[config.mk]
export PLATFORM = ihp-sg13g2
export DESIGN_NAME = ssp_frame_ctrl
export DESIGN_NICKNAME = d
export VERILOG_FILES = /design/src/rtl/ssp_frame_ctrl.sv
export SDC_FILE = /design/constraint.sdc
export NUM_CORES = 1
export LEC_CHECK = 0
export BUFFER_PORTS_ARGS = -buffer_cell sg13g2_buf_1
export CAP_MARGIN = 25
export CORE_MARGIN = 22
export CORE_UTILIZATION = 45
export DETAILED_ROUTE_END_ITERATION = 7
export HOLD_SLACK_MARGIN = 0.15
export PLACE_DENSITY = 0.69
export SLEW_MARGIN = 25
export SYNTH_ARGS = -nofsm -noshare
export SYNTH_HDL_FRONTEND = slang
export SYNTH_SLANG_ARGS = --single-unit
[constraint.sdc]
create_clock -name PCLK -period 0.9 [get_ports PCLK]
set_clock_uncertainty 0.05 [all_clocks]
set_input_delay 0.135 -clock PCLK [delete_from_list [all_inputs] [get_ports PCLK]]
set_output_delay 0.135 -clock PCLK [all_outputs]
set_load 0.01 [all_outputs]
[src/rtl/ssp_frame_ctrl.sv]
// ssp_frame_ctrl: master-mode SSP frame sequencer between the TX FIFO, the RX FIFO and the SSP pins
module ssp_frame_ctrl #(
  parameter int DATA_W  = 8,
  parameter int CLK_DIV = 2
) (
  input  logic              PCLK,
  input  logic              CLEAR_B,
  input  logic              enable,
  input  logic [DATA_W-1:0] TxData,
  input  logic              tx_empty,
  output logic              tx_pop,
  input  logic              rx_full,
  output logic [DATA_W-1:0] RxData,
  output logic              rx_ready,
  output logic              SSPCLKOUT,
  output logic              SSPFSSOUT,
  output logic              SSPTXD,
  output logic              SSPOE_B,
  input  logic              SSPRXD,
  output logic              busy
);
  localparam int HW = CLK_DIV > 1 ? $clog2(CLK_DIV) : 1;
  localparam int BW = $clog2(DATA_W);
  localparam logic [HW-1:0] HMAX = HW'(CLK_DIV - 1);
  typedef enum logic [1:0] {IDLE, SYNC, SHIFT, PUSH} state_t;
  state_t state_q, state_d;
  logic [HW-1:0] hcnt_q, hcnt_d;
  logic ph_q, ph_d;
  logic [BW-1:0] bit_q, bit_d;
  logic [DATA_W-1:0] tx_q, tx_d, rx_q, rx_d, rxd_q, rxd_d;
  logic rdy_q, rdy_d;
  logic run, htick, start;
  assign run = state_q == SYNC || state_q == SHIFT;
  assign htick = run && hcnt_q == HMAX;
  assign start = enable && !tx_empty;
  assign SSPCLKOUT = run && ph_q;
  assign SSPFSSOUT = state_q == SYNC;
  assign SSPTXD = state_q == SHIFT && tx_q[DATA_W-1];
  assign SSPOE_B = state_q == IDLE;
  assign busy = state_q != IDLE;
  assign RxData = rxd_q;
  assign rx_ready = rdy_q;
  // next state: divider/phase advance while framing, FIFO handshakes in IDLE and PUSH
  always_comb begin
    state_d = state_q;
    hcnt_d = run ? (htick ? '0 : hcnt_q + 1'b1) : '0;
    ph_d = run ? ph_q ^ htick : 1'b0;
    bit_d = bit_q;
    tx_d = tx_q;
    rx_d = rx_q;
    rxd_d = rxd_q;
    rdy_d = 1'b0;
    tx_pop = 1'b0;
    case (state_q)
      IDLE: if (start && !rx_full) begin
        tx_pop = 1'b1;
        tx_d = TxData;
        state_d = SYNC;
      end
      SYNC: if (htick && ph_q) begin
        state_d = SHIFT;
        bit_d = BW'(DATA_W - 1);
      end
      SHIFT: if (htick) begin
        if (!ph_q) rx_d = {rx_q[DATA_W-2:0], SSPRXD};
        else begin
          tx_d = tx_q << 1;
          if (bit_q == '0) state_d = PUSH;
          else bit_d = bit_q - 1'b1;
        end
      end
      PUSH: if (!rx_full) begin
        rdy_d = 1'b1;
        rxd_d = rx_q;
        tx_pop = start;
        tx_d = start ? TxData : tx_q;
        state_d = start ? SYNC : IDLE;
      end
      default: state_d = IDLE;
    endcase
  end
  // state registers; reset discards any partial frame
  always_ff @(posedge PCLK or negedge CLEAR_B) begin
    if (!CLEAR_B) begin
      state_q <= IDLE;
      hcnt_q <= '0;
      ph_q <= 1'b0;
      bit_q <= '0;
      tx_q <= '0;
      rx_q <= '0;
      rxd_q <= '0;
      rdy_q <= 1'b0;
    end else begin
      state_q <= state_d;
      hcnt_q <= hcnt_d;
      ph_q <= ph_d;
      bit_q <= bit_d;
      tx_q <= tx_d;
      rx_q <= rx_d;
      rxd_q <= rxd_d;
      rdy_q <= rdy_d;
    end
  end
endmodule
**Yosys cells after proc, flatten, opt, wreduce, memory -nomap -nowiden**

Cells that the tools add are included.

- Bits in registers: 32
- Input bits: 14

- Add/sub/neg operators: 2
- Equality and inequality tests: 11
- Mux-type cells: 27
- Bitwise logic cells: 3
- Reduce and logical (&&, ||, !) cells: 19

Operators with widths:

| operator | number |
|---|---|
| $mux W8 | 5 |
| $pmux W8 S3 | 1 |
| $mux W2 | 6 |
| $mux W3 | 4 |
| $reduce_and A6 Y1 | 2 |
| $ne A2 B2 Y1 const B | 5 |
| $mux W1 | 8 |
| $pmux W2 S4 | 1 |
| $logic_and A1 B1 Y1 | 6 |
| $ne A2 B1 Y1 const B | 3 |
| $pmux W3 S2 | 1 |
| $reduce_and A5 Y1 | 1 |
| $eq A2 B2 Y1 const B | 2 |
| $reduce_bool A2 Y1 | 2 |
| $logic_not A3 Y1 | 1 |
| $reduce_and A3 Y1 | 1 |
| $reduce_bool A3 Y1 | 1 |
| $sub A3 B1 Y3 const B | 1 |
| $eq A2 B1 Y1 const B | 1 |
| $logic_not A1 Y1 | 2 |
| $logic_not A2 Y1 | 1 |
| $not A1 Y1 | 2 |
| $pmux W1 S2 | 1 |
| $reduce_and A2 Y1 | 1 |
| other kinds (3) | 3 |

**Depth between registers and ports, before layout**

Gate-level depths: netlist of the first run.

- Depth after elaboration: 6
- Depth in mapped cells: 6
- Depth with buffers taken out: 4

**Least setup slack after synthesis of the first run**

OpenSTA, ideal clock, no wires.

- Kind: register -> register
- Start: register state_q[1]
- End: register rx_q[1]
- Setup time: 0.122 ns
- Arrival: 0.813 ns
- Data required time: 0.728 ns
- Path slack: -0.084 ns
- Cell stages (with the launch flop): 5
- Path through: dfrbpq_1 > nand2b_1 > buf_4 > nor3_2 > mux2_1

- Cells in the longest elaborated chain, start to end: 4

RTL lines:

| element | RTL line | text |
|---|---|---|
| start, declared | 26 | `state_t state_q, state_d;` |
| start signal, assigned | 94 | `state_q <= state_d;` |
| $eq A2 B1 Y1 / $eq A2 B2 Y1 (equally long branches) | 33, 54 |  |
| $logic_or A1 B1 Y1 | 33 | `assign run = state_q == SYNC \|\| state_q == SHIFT;` |
| $logic_and A1 B1 Y1 | 34 | `assign htick = run && hcnt_q == HMAX;` |
| $reduce_and A3 Y1 (no line) (*) | -- |  |
| end signal, assigned | 99 | `rx_q <= rx_d;` |
| end, declared | 30 | `logic [DATA_W-1:0] tx_q, tx_d, rx_q, rx_d, rxd_q, rxd_d;` |

Mark *: on every way between the ends. The rest lies on a longest branch, timed or not.
A chain may end at the register's enable or synchronous reset.

**Worst setup path after layout of the first run**

- Start: register state_q[1]
- End: output busy

- Cells in the longest elaborated chain, start to end: 1

RTL lines:

| element | RTL line | text |
|---|---|---|
| $reduce_bool A2 Y1 | 40 | `assign busy = state_q != IDLE;` |
| end, declared | 20 | `output logic busy` |

No other way between the ends.

==> flow_summary.json, run 1 <==
{
  "crit_required_ns": 0.71,
  "min_period_over_period_pct": 118.6,
  "fin_util_pct": 61.94,
  "grt_pass1_wl_mm": 7.905,
  "layout_common_cells": "buf_1 (51), dfrbpq_1 (30), mux2_1 (17)",
  "routabilityCongestion": 0.5382,
  "tritoncts": "done",
  "final_cells": 221,
  "yosysWarnings": 1,
  "placedInstanceArea_mm2": 0.003086,
  "routed_wl_mm": 5.209,
  "synth.distinct_cells": 24,
  "cpMaxStageDelayCell": "dfrbpq_2",
  "synth_ff_type": "dfrbpq_1",
  "crit_path_end_kind": "output pin",
  "core_mm2": 0.005806,
  "drv_fanout": 0,
  "gr-usage-metal3_pct": 7.906,
  "nNetsFinal": 230,
  "synthMuxAreaShare_pct": 11.60,
  "hpwl_mm": 3.734,
  "reg2reg_depth": 6,
  "drtIter0Drc": 97,
  "use_metal2_pct": 13.29,
  "synth_xor_area_share_pct": 1.092,
  "io_buffers": 28,
  "finalHoldViolations": 0,
  "synth-simple-area-share_pct": 13.58,
  "min_path_type": "input pin to async pin",
  "numCtsBuffers": 9,
  "synth_comb_area_leader": "simple AND/OR/NAND/NOR gates",
  "io_pins": 29,
  "drive_gt1_share_pct": 20.36,
  "grt.busiest_layer": "Metal2",
  "period_needed_ns": 1.068,
  "maxCapViolCount": 0,
  "synth_compound_area_share_pct": 10.90,
  "cp-start-kind": "flop",
  "cts.clk_slew.worst_paths_ns": 0.04,
  "die_height_um": 120.9,
  "start_util_pct": 45.81,
  "slew_violations": 0,
  "dieWidth_um": 120.9,
  "final_cell_area_mm2": 0.003596,
  "synthCells": 135,
  "slowest_delay_ns": 0.21,
  "antenna_left": 0,
  "fin_ws_ns": -0.1678,
  "clk_path_buf_depth": 2,
  "cp_common_cell": "buf_2",
  "syn_area_mm2": 0.002660,
  "worst_pin_slew_ns": 0.1347,
  "worstPathCellList": "buf_1 > buf_8 > buf_2 > nor2_2 > inv_1 > buf_2",
  "reg2reg_slack_ns": -0.12,
  "grt_usage_pct": 5.121,
  "ys_ff_latch": 32,
  "r2r-start": "state_q[1]$_DFFE_PN0P_",
  "cts_root_buf": "buf_4",
  "path_max_fanout": 7,
  "use_metal4_pct": 0,
  "violations": "negative setup slack",
  "syn-num-nets": 149,
  "cts_sinks": 32,
  "p_per_area_mw_per_mm2": 1425,
  "fmax_mhz": 936.5,
  "antenna_found_initial": 0,
  "std_cell_rows": 20,
  "critPathKind": "flop to output pin",
  "rsz0062_at_grt": "true",
  "setup_violations": 35,
  "syn2layout_area_growth_pct": 35.20,
  "clk_latency_ns": 0.22,
  "setup_tns_ns": -2.797,
  "arrival_ns": 0.88,
  "status": "finished, violations left",
  "gr-total-overflow": 0,
  "vias": 1283,
  "slew-limit-headroom_pct": 94.63,
  "syn_avg_cell_area_um2": 19.70,
  "grt_max_degree": 9,
  "final_common_cell": "buf_1",
  "r2r-end": "tx_q[3]$_DFFE_PN0P_",
  "fin_worst_hold_slack_ns": 0.1624,
  "p_leak_nw": 165.4,
  "die-area_mm2": 0.01461,
  "vias_per_cell": 5.805,
  "antenna_cells": 0,
  "drt_pass1_iterations": 4,
  "htree_num_levels": 3,
  "ir_worst_vdd_mv": 12.37,
  "grt_pass1_vias": 1311,
  "num_tap_cells": 0,
  "ys_seq_area_share_pct": 58.94,
  "wl_per_cell_um": 23.57,
  "dp_cells": 185,
  "drc_errors": 0
}
## metrics by stage
stage                     setup slack, ns  power (W)
after global routing              -0.2351   0.005389
final                             -0.1678   0.005125
after floorplan                  -0.07722   0.003555
after detailed placement         -0.06040   0.004021
after CTS                         -0.1529   0.004978
after global placement           -0.01057   0.003962
## area by class of cell
type,instances,area (um2)
Clock buffer,16,181.4
Fill cell,288,2210
Inverter,8,45.36
Multi-Input combinational cell,89,1012
Sequential cell,32,1571
Timing Repair Buffer,76,785.6
## power breakdown
group	switching, W	internal [W]
sequential	0.000207	0.00261
clock	0.000347	0.000452
combinational	0.000681	0.000833
## state kept, by name, indices dropped and copies added (netlist names)
signal,count
RxData,8
bit_q,3
hcnt_q,1
ph_q,1
rx_q,8
rx_ready,1
state_q,2
tx_q,8
## routing by layer
layer,wire [um],vias up
Metal5,0,-
Metal1,-,663
Metal4,210,0
Metal2,2824,580
Metal3,2173,40
## cell families (layout without fill, tap and decap cells)
group,count (synthesis),in the layout
AND/OR/NAND/NOR,41,41
flip-flops,32,32
AO/OA/AOI/OAI,29,29
multiplexers,17,17
buffers and inverters,14,100
XOR/XNOR,2,2
## Yosys cell counts (2+ instances only)
cell type | n | share of area, %
nor2_1 | 10 | 2.7
nand2_1 | 5 | 1.4
a21o_1 | 2 | 0.96
a22oi_1 | 8 | 3.3
and2_1 | 4 | 1.4
nand2b_1 | 2 | 0.68
buf_4 | 2 | 1.1
xnor2_1 | 2 | 1.1
o21ai_1 | 15 | 5.1
a21oi_1 | 3 | 1.0
dfrbpq_1 | 32 | 59
inv_1 | 8 | 1.6
nor2b_1 | 4 | 1.4
buf_1 | 3 | 0.82
nand3_1 | 10 | 3.4
mux2_1 | 17 | 12
## worst max-delay path by stage
| stage | start | end | slack [ns] |
|---|---|---|---|
| after floorplan | state_q[1]$_DFFE_PN0P_ | rx_q[1]$_DFFE_PN0P_ | -0.08 |
| after global placement | state_q[0]$_DFFE_PN0P_ | tx_q[4]$_DFFE_PN0P_ | -0.01 |
| after detailed placement | state_q[0]$_DFFE_PN0P_ | tx_q[1]$_DFFE_PN0P_ | -0.06 |
| after CTS | state_q[1]$_DFFE_PN0P_ | tx_pop | -0.15 |
| after global routing | state_q[1]$_DFFE_PN0P_ | tx_pop | -0.24 |
| final | state_q[1]$_DFFE_PN0P_ | busy | -0.17 |
## critical path: cells and delay by family, from the launching register on
| kind | cells | cell delay [ns] |
|---|---|---|
| buffers and inverters | 5 | 0.39 |
| DFF | 1 | 0.21 |
| and+or+nand+nor | 1 | 0.06 |
## timing repair
action | 4_1_cts | 5_1_grt
cloned | 0 | 0
hold buffers | 8 | 0
pin swaps | 12 | 1
setup buffers | 9 | 5
endpoints found under the hold margin | 8 | 0
setup endpoints to repair | 23 | 34
gates resized for setup | 17 | 8
Power figures use the tool's default switching activity.
==> run 2: changes to the inputs <==
ABC_AREA = 1   (was unset)
==> run 2 against run 1 <==
  * Hold slack better by 0.00056 ns
  * Cell count is 19% higher
  * Critical endpoint is now bit_q[1]$_DFFE_PN0P_
  * First-iteration DRC count is 3.1% lower
  * Clock-buffer cell count stayed put
  * Global-route usage is 0.22 points higher
  * Fmax is 2.9% lower
  * Largest power group is now combinational logic
  * The run still ends with negative setup slack unresolved
  * Sequential power is 10% higher
  * Setup slack worse by 0.032 ns
  * Wire length is 9.4% higher
  * Power is 38% higher
  * Clock power hardly changed
  * Largest cell class unchanged
==> flow_summary.json, run 2 <==
{
  "synthCells": 164,
  "r2r-start": "state_q[1]$_DFFE_PN0P_",
  "routed_wl_mm": 5.701,
  "min_path_type": "input pin to flop",
  "syn-num-nets": 178,
  "die_height_um": 121.7,
  "status": "finished, violations left",
  "syn_area_mm2": 0.002714,
  "layout_common_cells": "buf_1 (56), dfrbpq_1 (30), nand2_1 (26)",
  "yosys.area.top_type_share_pct": 57.75,
  "grt_usage_pct": 5.340,
  "pre_cts_ws_ns": -0.1275,
  "antenna_left": 0,
  "synth.distinct_cells": 21,
  "slew-limit-headroom_pct": 91.80,
  "cts_root_buf": "buf_4",
  "syn_avg_cell_area_um2": 16.55,
  "drc_errors": 0,
  "hold_path_depth": 4,
  "hpwl_mm": 3.850,
  "yosysWarnings": 1,
  "antenna_found_initial": 0,
  "synth_common_cells": "nand2_1 (43), dfrbpq_1 (32), inv_1 (16), nor2_1 (14)",
  "grt_pass1_wl_mm": 8.366,
  "drive_gt1_share_pct": 33.46,
  "maxCapViolCount": 0,
  "dp_cells": 225,
  "path_max_fanout": 3,
  "cts_sinks": 32,
  "synth_most_common_cell": "nand2_1",
  "min_period_over_period_pct": 122.2,
  "vias": 1430,
  "antenna_cells": 0,
  "routabilityCongestion": 0.4832,
  "p_leak_nw": 149.0,
  "ys_ff_latch": 32,
  "worstHoldStart": "TxData[4]",
  "final_cell_area_mm2": 0.004079,
  "htree_num_levels": 3,
  "fin_ws_ns": -0.1994,
  "ir_worst_vdd_mv": 13.25,
  "reg2reg_slack_ns": -0.20,
  "drv_fanout": 0,
  "fmax_mhz": 909.6,
  "arrival_ns": 1.14,
  "slew_violations": 0,
  "clk_latency_ns": 0.22,
  "final_common_cell": "buf_1",
  "crit_required_ns": 0.95,
  "clk_path_buf_depth": 2,
  "drt_pass1_iterations": 4,
  "io_pins": 29,
  "cp-start-kind": "flop",
  "finalHoldViolations": 0,
  "synth_area_leaders": "dfrbpq_1 (58%), nand2_1 (11%), mux2_1 (5.3%)",
  "setup_tns_ns": -3.785,
  "period_needed_ns": 1.099,
  "synth_ff_type": "dfrbpq_1",
  "final_cells": 263,
  "drtIter0Drc": 94,
  "p_per_area_mw_per_mm2": 1740,
  "cpMaxStageDelayCell": "dfrbpq_2",
  "dieWidth_um": 121.7,
  "hold_end": "tx_q[4]$_DFFE_PN0P_",
  "start_util_pct": 46.46,
  "wl_per_cell_um": 21.68,
  "num_tap_cells": 0,
  "core_mm2": 0.005842,
  "grt_pass1_vias": 1389,
  "slowest_delay_ns": 0.20,
  "std_cell_rows": 20,
  "r2r-end": "bit_q[1]$_DFFE_PN0P_",
  "worstPathCellList": "xor2_1 > buf_1 > nand3_1 > buf_1 > nand2b_2 > nand2_1 > nand2_1",
  "critPathKind": "flop to flop",
  "crit_path_end_kind": "flop",
  "placedInstanceArea_mm2": 0.003241,
  "ys_seq_area_share_pct": 57.75,
  "reg2reg_depth": 7,
  "die-area_mm2": 0.01480,
  "fillers": 251,
  "grt_max_degree": 9,
  "io_buffers": 28,
  "rsz0062_at_grt": "true",
  "setup_violations": 35,
  "yosys.area.top_type": "dfrbpq_1",
  "syn2layout_area_growth_pct": 50.27,
  "fin_worst_hold_slack_ns": 0.1629,
  "violations": "negative setup slack",
  "vias_per_cell": 5.437,
  "cts.clk_slew.worst_paths_ns": 0.04,
  "worst_pin_slew_ns": 0.2056,
  "nNetsFinal": 272,
  "tritoncts": "done",
  "gr-total-overflow": 0,
  "numCtsBuffers": 9
}
-- run 2: cell families (layout without fill, tap and decap cells) --
kind of cell / Yosys count / count (layout) / share of synthesized area (%)
simple gates: 79 / 79 / 23.06
flops: 32 / 32 / 57.75
compound gates: 22 / 22 / 7.553
buf+inv: 22 / 121 / 5.749
mux: 8 / 8 / 5.348
xor+xnor: 1 / 1 / 0.5348
-- run 2: metrics by stage --
stage | utilization (%) | power (W)
2_1_floorplan | - | 0.004324
3_3_place_gp | 55.47 | 0.005058
3_5_place_dp | 55.47 | 0.005160
4_1_cts | 62.89 | 0.006315
5_1_grt | 69.81 | 0.007520
6_report | 69.81 | 0.007097
-- run 2: cell type report --
type | count | area [um2] | share of cell area [%]
clock buffer | 16 | 181.4 | 4.448
inverter | 18 | 117.9 | 2.891
multi-input combinational | 110 | 1149 | 28.16
sequential | 32 | 1571 | 38.52
timing repair buffer | 87 | 1060 | 25.98
-- run 2: layer usage --
layer / global-route usage [%] / routed length [um] / vias up
Metal2: 15.20 / 3317 / 643
Metal4: 0 / 224 / 2
Metal1: - / - / 750
Metal5: 0 / 8 / -
Metal3: 7.226 / 2151 / 35
-- run 2: power breakdown --
| group | switching (W) | internal [W] | total, W |
|---|---|---|---|
| registers | 0.000242 | 0.00285 | 0.00309 |
| clock network | 0.000346 | 0.000452 | 0.000799 |
| logic | 0.00153 | 0.00168 | 0.00320 |
| total | 0.00212 | 0.00498 | 0.00710 |
-- run 2: how the worst max path moves through the flow --
stage,to,start,cells past startpoint
6_report,bit_q[1]$_DFFE_PN0P_,state_q[1]$_DFFE_PN0P_,7
5_1_grt,bit_q[1]$_DFFE_PN0P_,state_q[1]$_DFFE_PN0P_,7
4_1_cts,bit_q[2]$_DFFE_PN0P_,state_q[1]$_DFFE_PN0P_,7
3_5_place_dp,bit_q[1]$_DFFE_PN0P_,state_q[1]$_DFFE_PN0P_,6
3_3_place_gp,tx_q[1]$_DFFE_PN0P_,state_q[1]$_DFFE_PN0P_,8
2_1_floorplan,tx_q[0]$_DFFE_PN0P_,state_q[1]$_DFFE_PN0P_,6
-- run 2: worst max-delay path, delay by kind of cell, from the launching register on --
family	cells	cell delay, ns
XOR/XNOR	1	0.17
buffers and inverters	2	0.23
flip-flops	1	0.20
AND/OR/NAND/NOR	4	0.34
-- run 2: what timing repair did --
action,4_1_cts,5_1_grt
hold buffers,6,0
pin swaps,6,11
endpoints found under the setup margin,32,37
setup buffers,8,10
resized for setup,25,49
endpoints found under the hold margin,6,0
gates cloned,0,0
==> run 3: changes to the inputs <==
BUFFER_PORTS_ARGS = unset   (was -buffer_cell sg13g2_buf_1)
CORE_MARGIN = 20   (was 22)
DONT_BUFFER_PORTS = 1   (was unset)
PLACE_DENSITY = 0.63   (was 0.69)
SKIP_CTS_REPAIR_TIMING = 1   (was unset)
==> run 3 against run 2 <==
  * The flow finishes with violations (negative hold slack, negative setup slack)
  * Clock-buffer cell count down 1
  * Global-route usage down 0.65 points
  * Die area fell by 6.5%
  * Non-clock buffer count shrank 40
  * Sequential share of layout area is 6.2 points higher
  * Sequential power grew 2%
  * Cell count is 16% lower
  * Critical path depth is 2 lower
  * Via count decreased by 14%
  * Fmax rose by 7.3%
  * Register-to-register slack gained 0.09 ns
  * Largest cell class unchanged
  * Largest power group is now registers
==> flow_summary.json, run 3 (same netlist as run 2, synthesis figures left out) <==
{
  "tritoncts": "done",
  "routabilityCongestion": 0.5305,
  "clk_path_buf_depth": 2,
  "power.share.clock_pct": 12.2,
  "drt_pass1_iterations": 4,
  "path_buf_inv": 3,
  "core_mm2": 0.005550,
  "vias": 1228,
  "path_max_fanout": 7,
  "slew_violations": 0,
  "pwr-share-seq_pct": 49.6,
  "grt.busiest_layer": "Metal2",
  "maxCapViolCount": 0,
  "use_metal2_pct": 11.47,
  "grt_max_degree": 33,
  "fillers": 276,
  "p_per_area_mw_per_mm2": 1804,
  "fin_ws_ns": -0.1250,
  "syn2layout_area_growth_pct": 29.55,
  "std_cell_rows": 19,
  "antenna_cells": 0,
  "critPathTopFamily": "buffers and inverters",
  "slowest_delay_ns": 0.20,
  "p_leak_nw": 152.9,
  "wl_per_cell_um": 22.64,
  "drive_gt1_share_pct": 27.48,
  "internal_power_w": 0.004510,
  "metal3_length_mm": 2.048,
  "reg2reg_depth": 6,
  "setup_violations": 30,
  "setup_tns_ns": -1.676,
  "wl_metal4_um": 119,
  "cts_sinks": 32,
  "crit_path_end_kind": "output pin",
  "cp-start-kind": "flop",
  "crit_required_ns": 0.71,
  "swShare_pct": 28.90,
  "fmax_mhz": 975.6,
  "cp_common_cell": "buf_4",
  "final_cell_area_mm2": 0.003516,
  "drc_errors": 0,
  "routed_wl_mm": 5.027,
  "ir_worst_vdd_mv": 29.82,
  "gr-usage-metal3_pct": 7.732,
  "gr-total-overflow": 0,
  "grt_usage_pct": 4.687,
  "drtIter0Drc": 76,
  "antenna_found_initial": 0,
  "clk_latency_ns": 0.22,
  "dp_cells": 192,
  "final_cells": 222,
  "dieWidth_um": 117.7,
  "fin_worst_hold_slack_ns": -0.03565,
  "wl_metal2_mm": 2.854,
  "cts.clk_slew.worst_paths_ns": 0.04,
  "drv_fanout": 0,
  "die-area_mm2": 0.01385,
  "io_pins": 29,
  "nNetsFinal": 232,
  "min_period_over_period_pct": 113.9,
  "period_needed_ns": 1.025,
  "worst_pin_slew_ns": 0.1623,
  "placedInstanceArea_mm2": 0.002956,
  "min_path_type": "input pin to async pin",
  "p_sw_w": 0.001833,
  "rsz0062_at_grt": "true",
  "finalHoldViolations": 32,
  "layout_common_cells": "dfrbpq_1 (30), nand2_1 (27), buf_1 (26)",
  "final_common_cell": "dfrbpq_1",
  "start_util_pct": 48.90,
  "antenna_left": 0,
  "io_buffers": 0,
  "use_metal4_pct": 0,
  "grt_pass1_vias": 1192,
  "worstPathCellList": "buf_2 > nand2_2 > buf_4 > buf_4 > nor2b_2",
  "htree_num_levels": 3,
  "pwr-share-comb_pct": 38.2,
  "cp.depth": 5,
  "arrival_ns": 0.84,
  "numCtsBuffers": 9,
  "violations": "negative hold slack, negative setup slack",
  "die_height_um": 117.7,
  "status": "finished, violations left",
  "power.total_w": 0.006343,
  "slew-limit-headroom_pct": 93.53,
  "vias_per_cell": 5.532,
  "critPathKind": "flop to output pin",
  "cpMaxStageDelayCell": "dfrbpq_2",
  "cts_root_buf": "buf_4",
  "grt_pass1_wl_mm": 7.113,
  "hpwl_mm": 3.362,
  "num_tap_cells": 0
}
==> run 3: layout make-up <==
cell class                      instances  area, um2  share of cell area (%)
Timing Repair Buffer                   47      571.5                   16.25
Sequential cell                        32       1571                   44.69
Clock buffer                           15      174.2                   4.954
Multi-Input combinational cell        110       1090                   31.01
Inverter                               18      108.9                   3.096
==> run 3: per-stage QoR <==
stage	setup WS (ns)	util (%)	hold slack, ns
3_5_place_dp	-0.1073	53.25	0.1973
3_3_place_gp	-0.07069	53.25	0.1960
2_1_floorplan	-0.1117	-	0.1820
4_1_cts	-0.2020	56.39	-0.03360
5_1_grt	-0.1909	63.35	-0.05206
6_report	-0.1250	63.35	-0.03565
==> run 3: power by group through the flow <==
stage | logic (W) | clock network (W) | registers (W)
3_3_place_gp | 0.00180 | 0 | 0.00313
6_report | 0.00242 | 0.000775 | 0.00315
3_5_place_dp | 0.00186 | 0 | 0.00316
5_1_grt | 0.00266 | 0.000852 | 0.00320
2_1_floorplan | 0.00124 | 0 | 0.00309
4_1_cts | 0.00188 | 0.000801 | 0.00314
==> run 3: final timing paths <==
| path | start | end | slack [ns] |
|---|---|---|---|
| max | state_q[1]$_DFFE_PN0P_ | SSPTXD | -0.13 |
| min | CLEAR_B | rx_q[2]$_DFFE_PN0P_ | -0.04 |
| max reg2reg | state_q[0]$_DFFE_PN0P_ | bit_q[0]$_DFFE_PN0P_ | -0.11 |
| min reg2reg | hcnt_q$_DFF_PN0_ | hcnt_q$_DFF_PN0_ | 0.23 |
| max in group asynchronous | CLEAR_B | tx_q[1]$_DFFE_PN0P_ | 0.81 |
| min in group PCLK | hcnt_q$_DFF_PN0_ | hcnt_q$_DFF_PN0_ | 0.23 |
==> run 3: worst reg2reg max path, stage by stage (launching register included) <==
cell and delay [ns]:
dfrbpq_2 0.20, xor2_1 0.16, nand3_1 0.14, buf_2 0.12
nand2b_2 0.13, nand2_1 0.05, nand2_1 0.04
==> run 3: metal layers <==
layer	up-vias	part of all wire [%]
Metal1	664	-
Metal2	542	57
Metal3	20	41
Metal4	2	2.4
Metal5	-	0.080
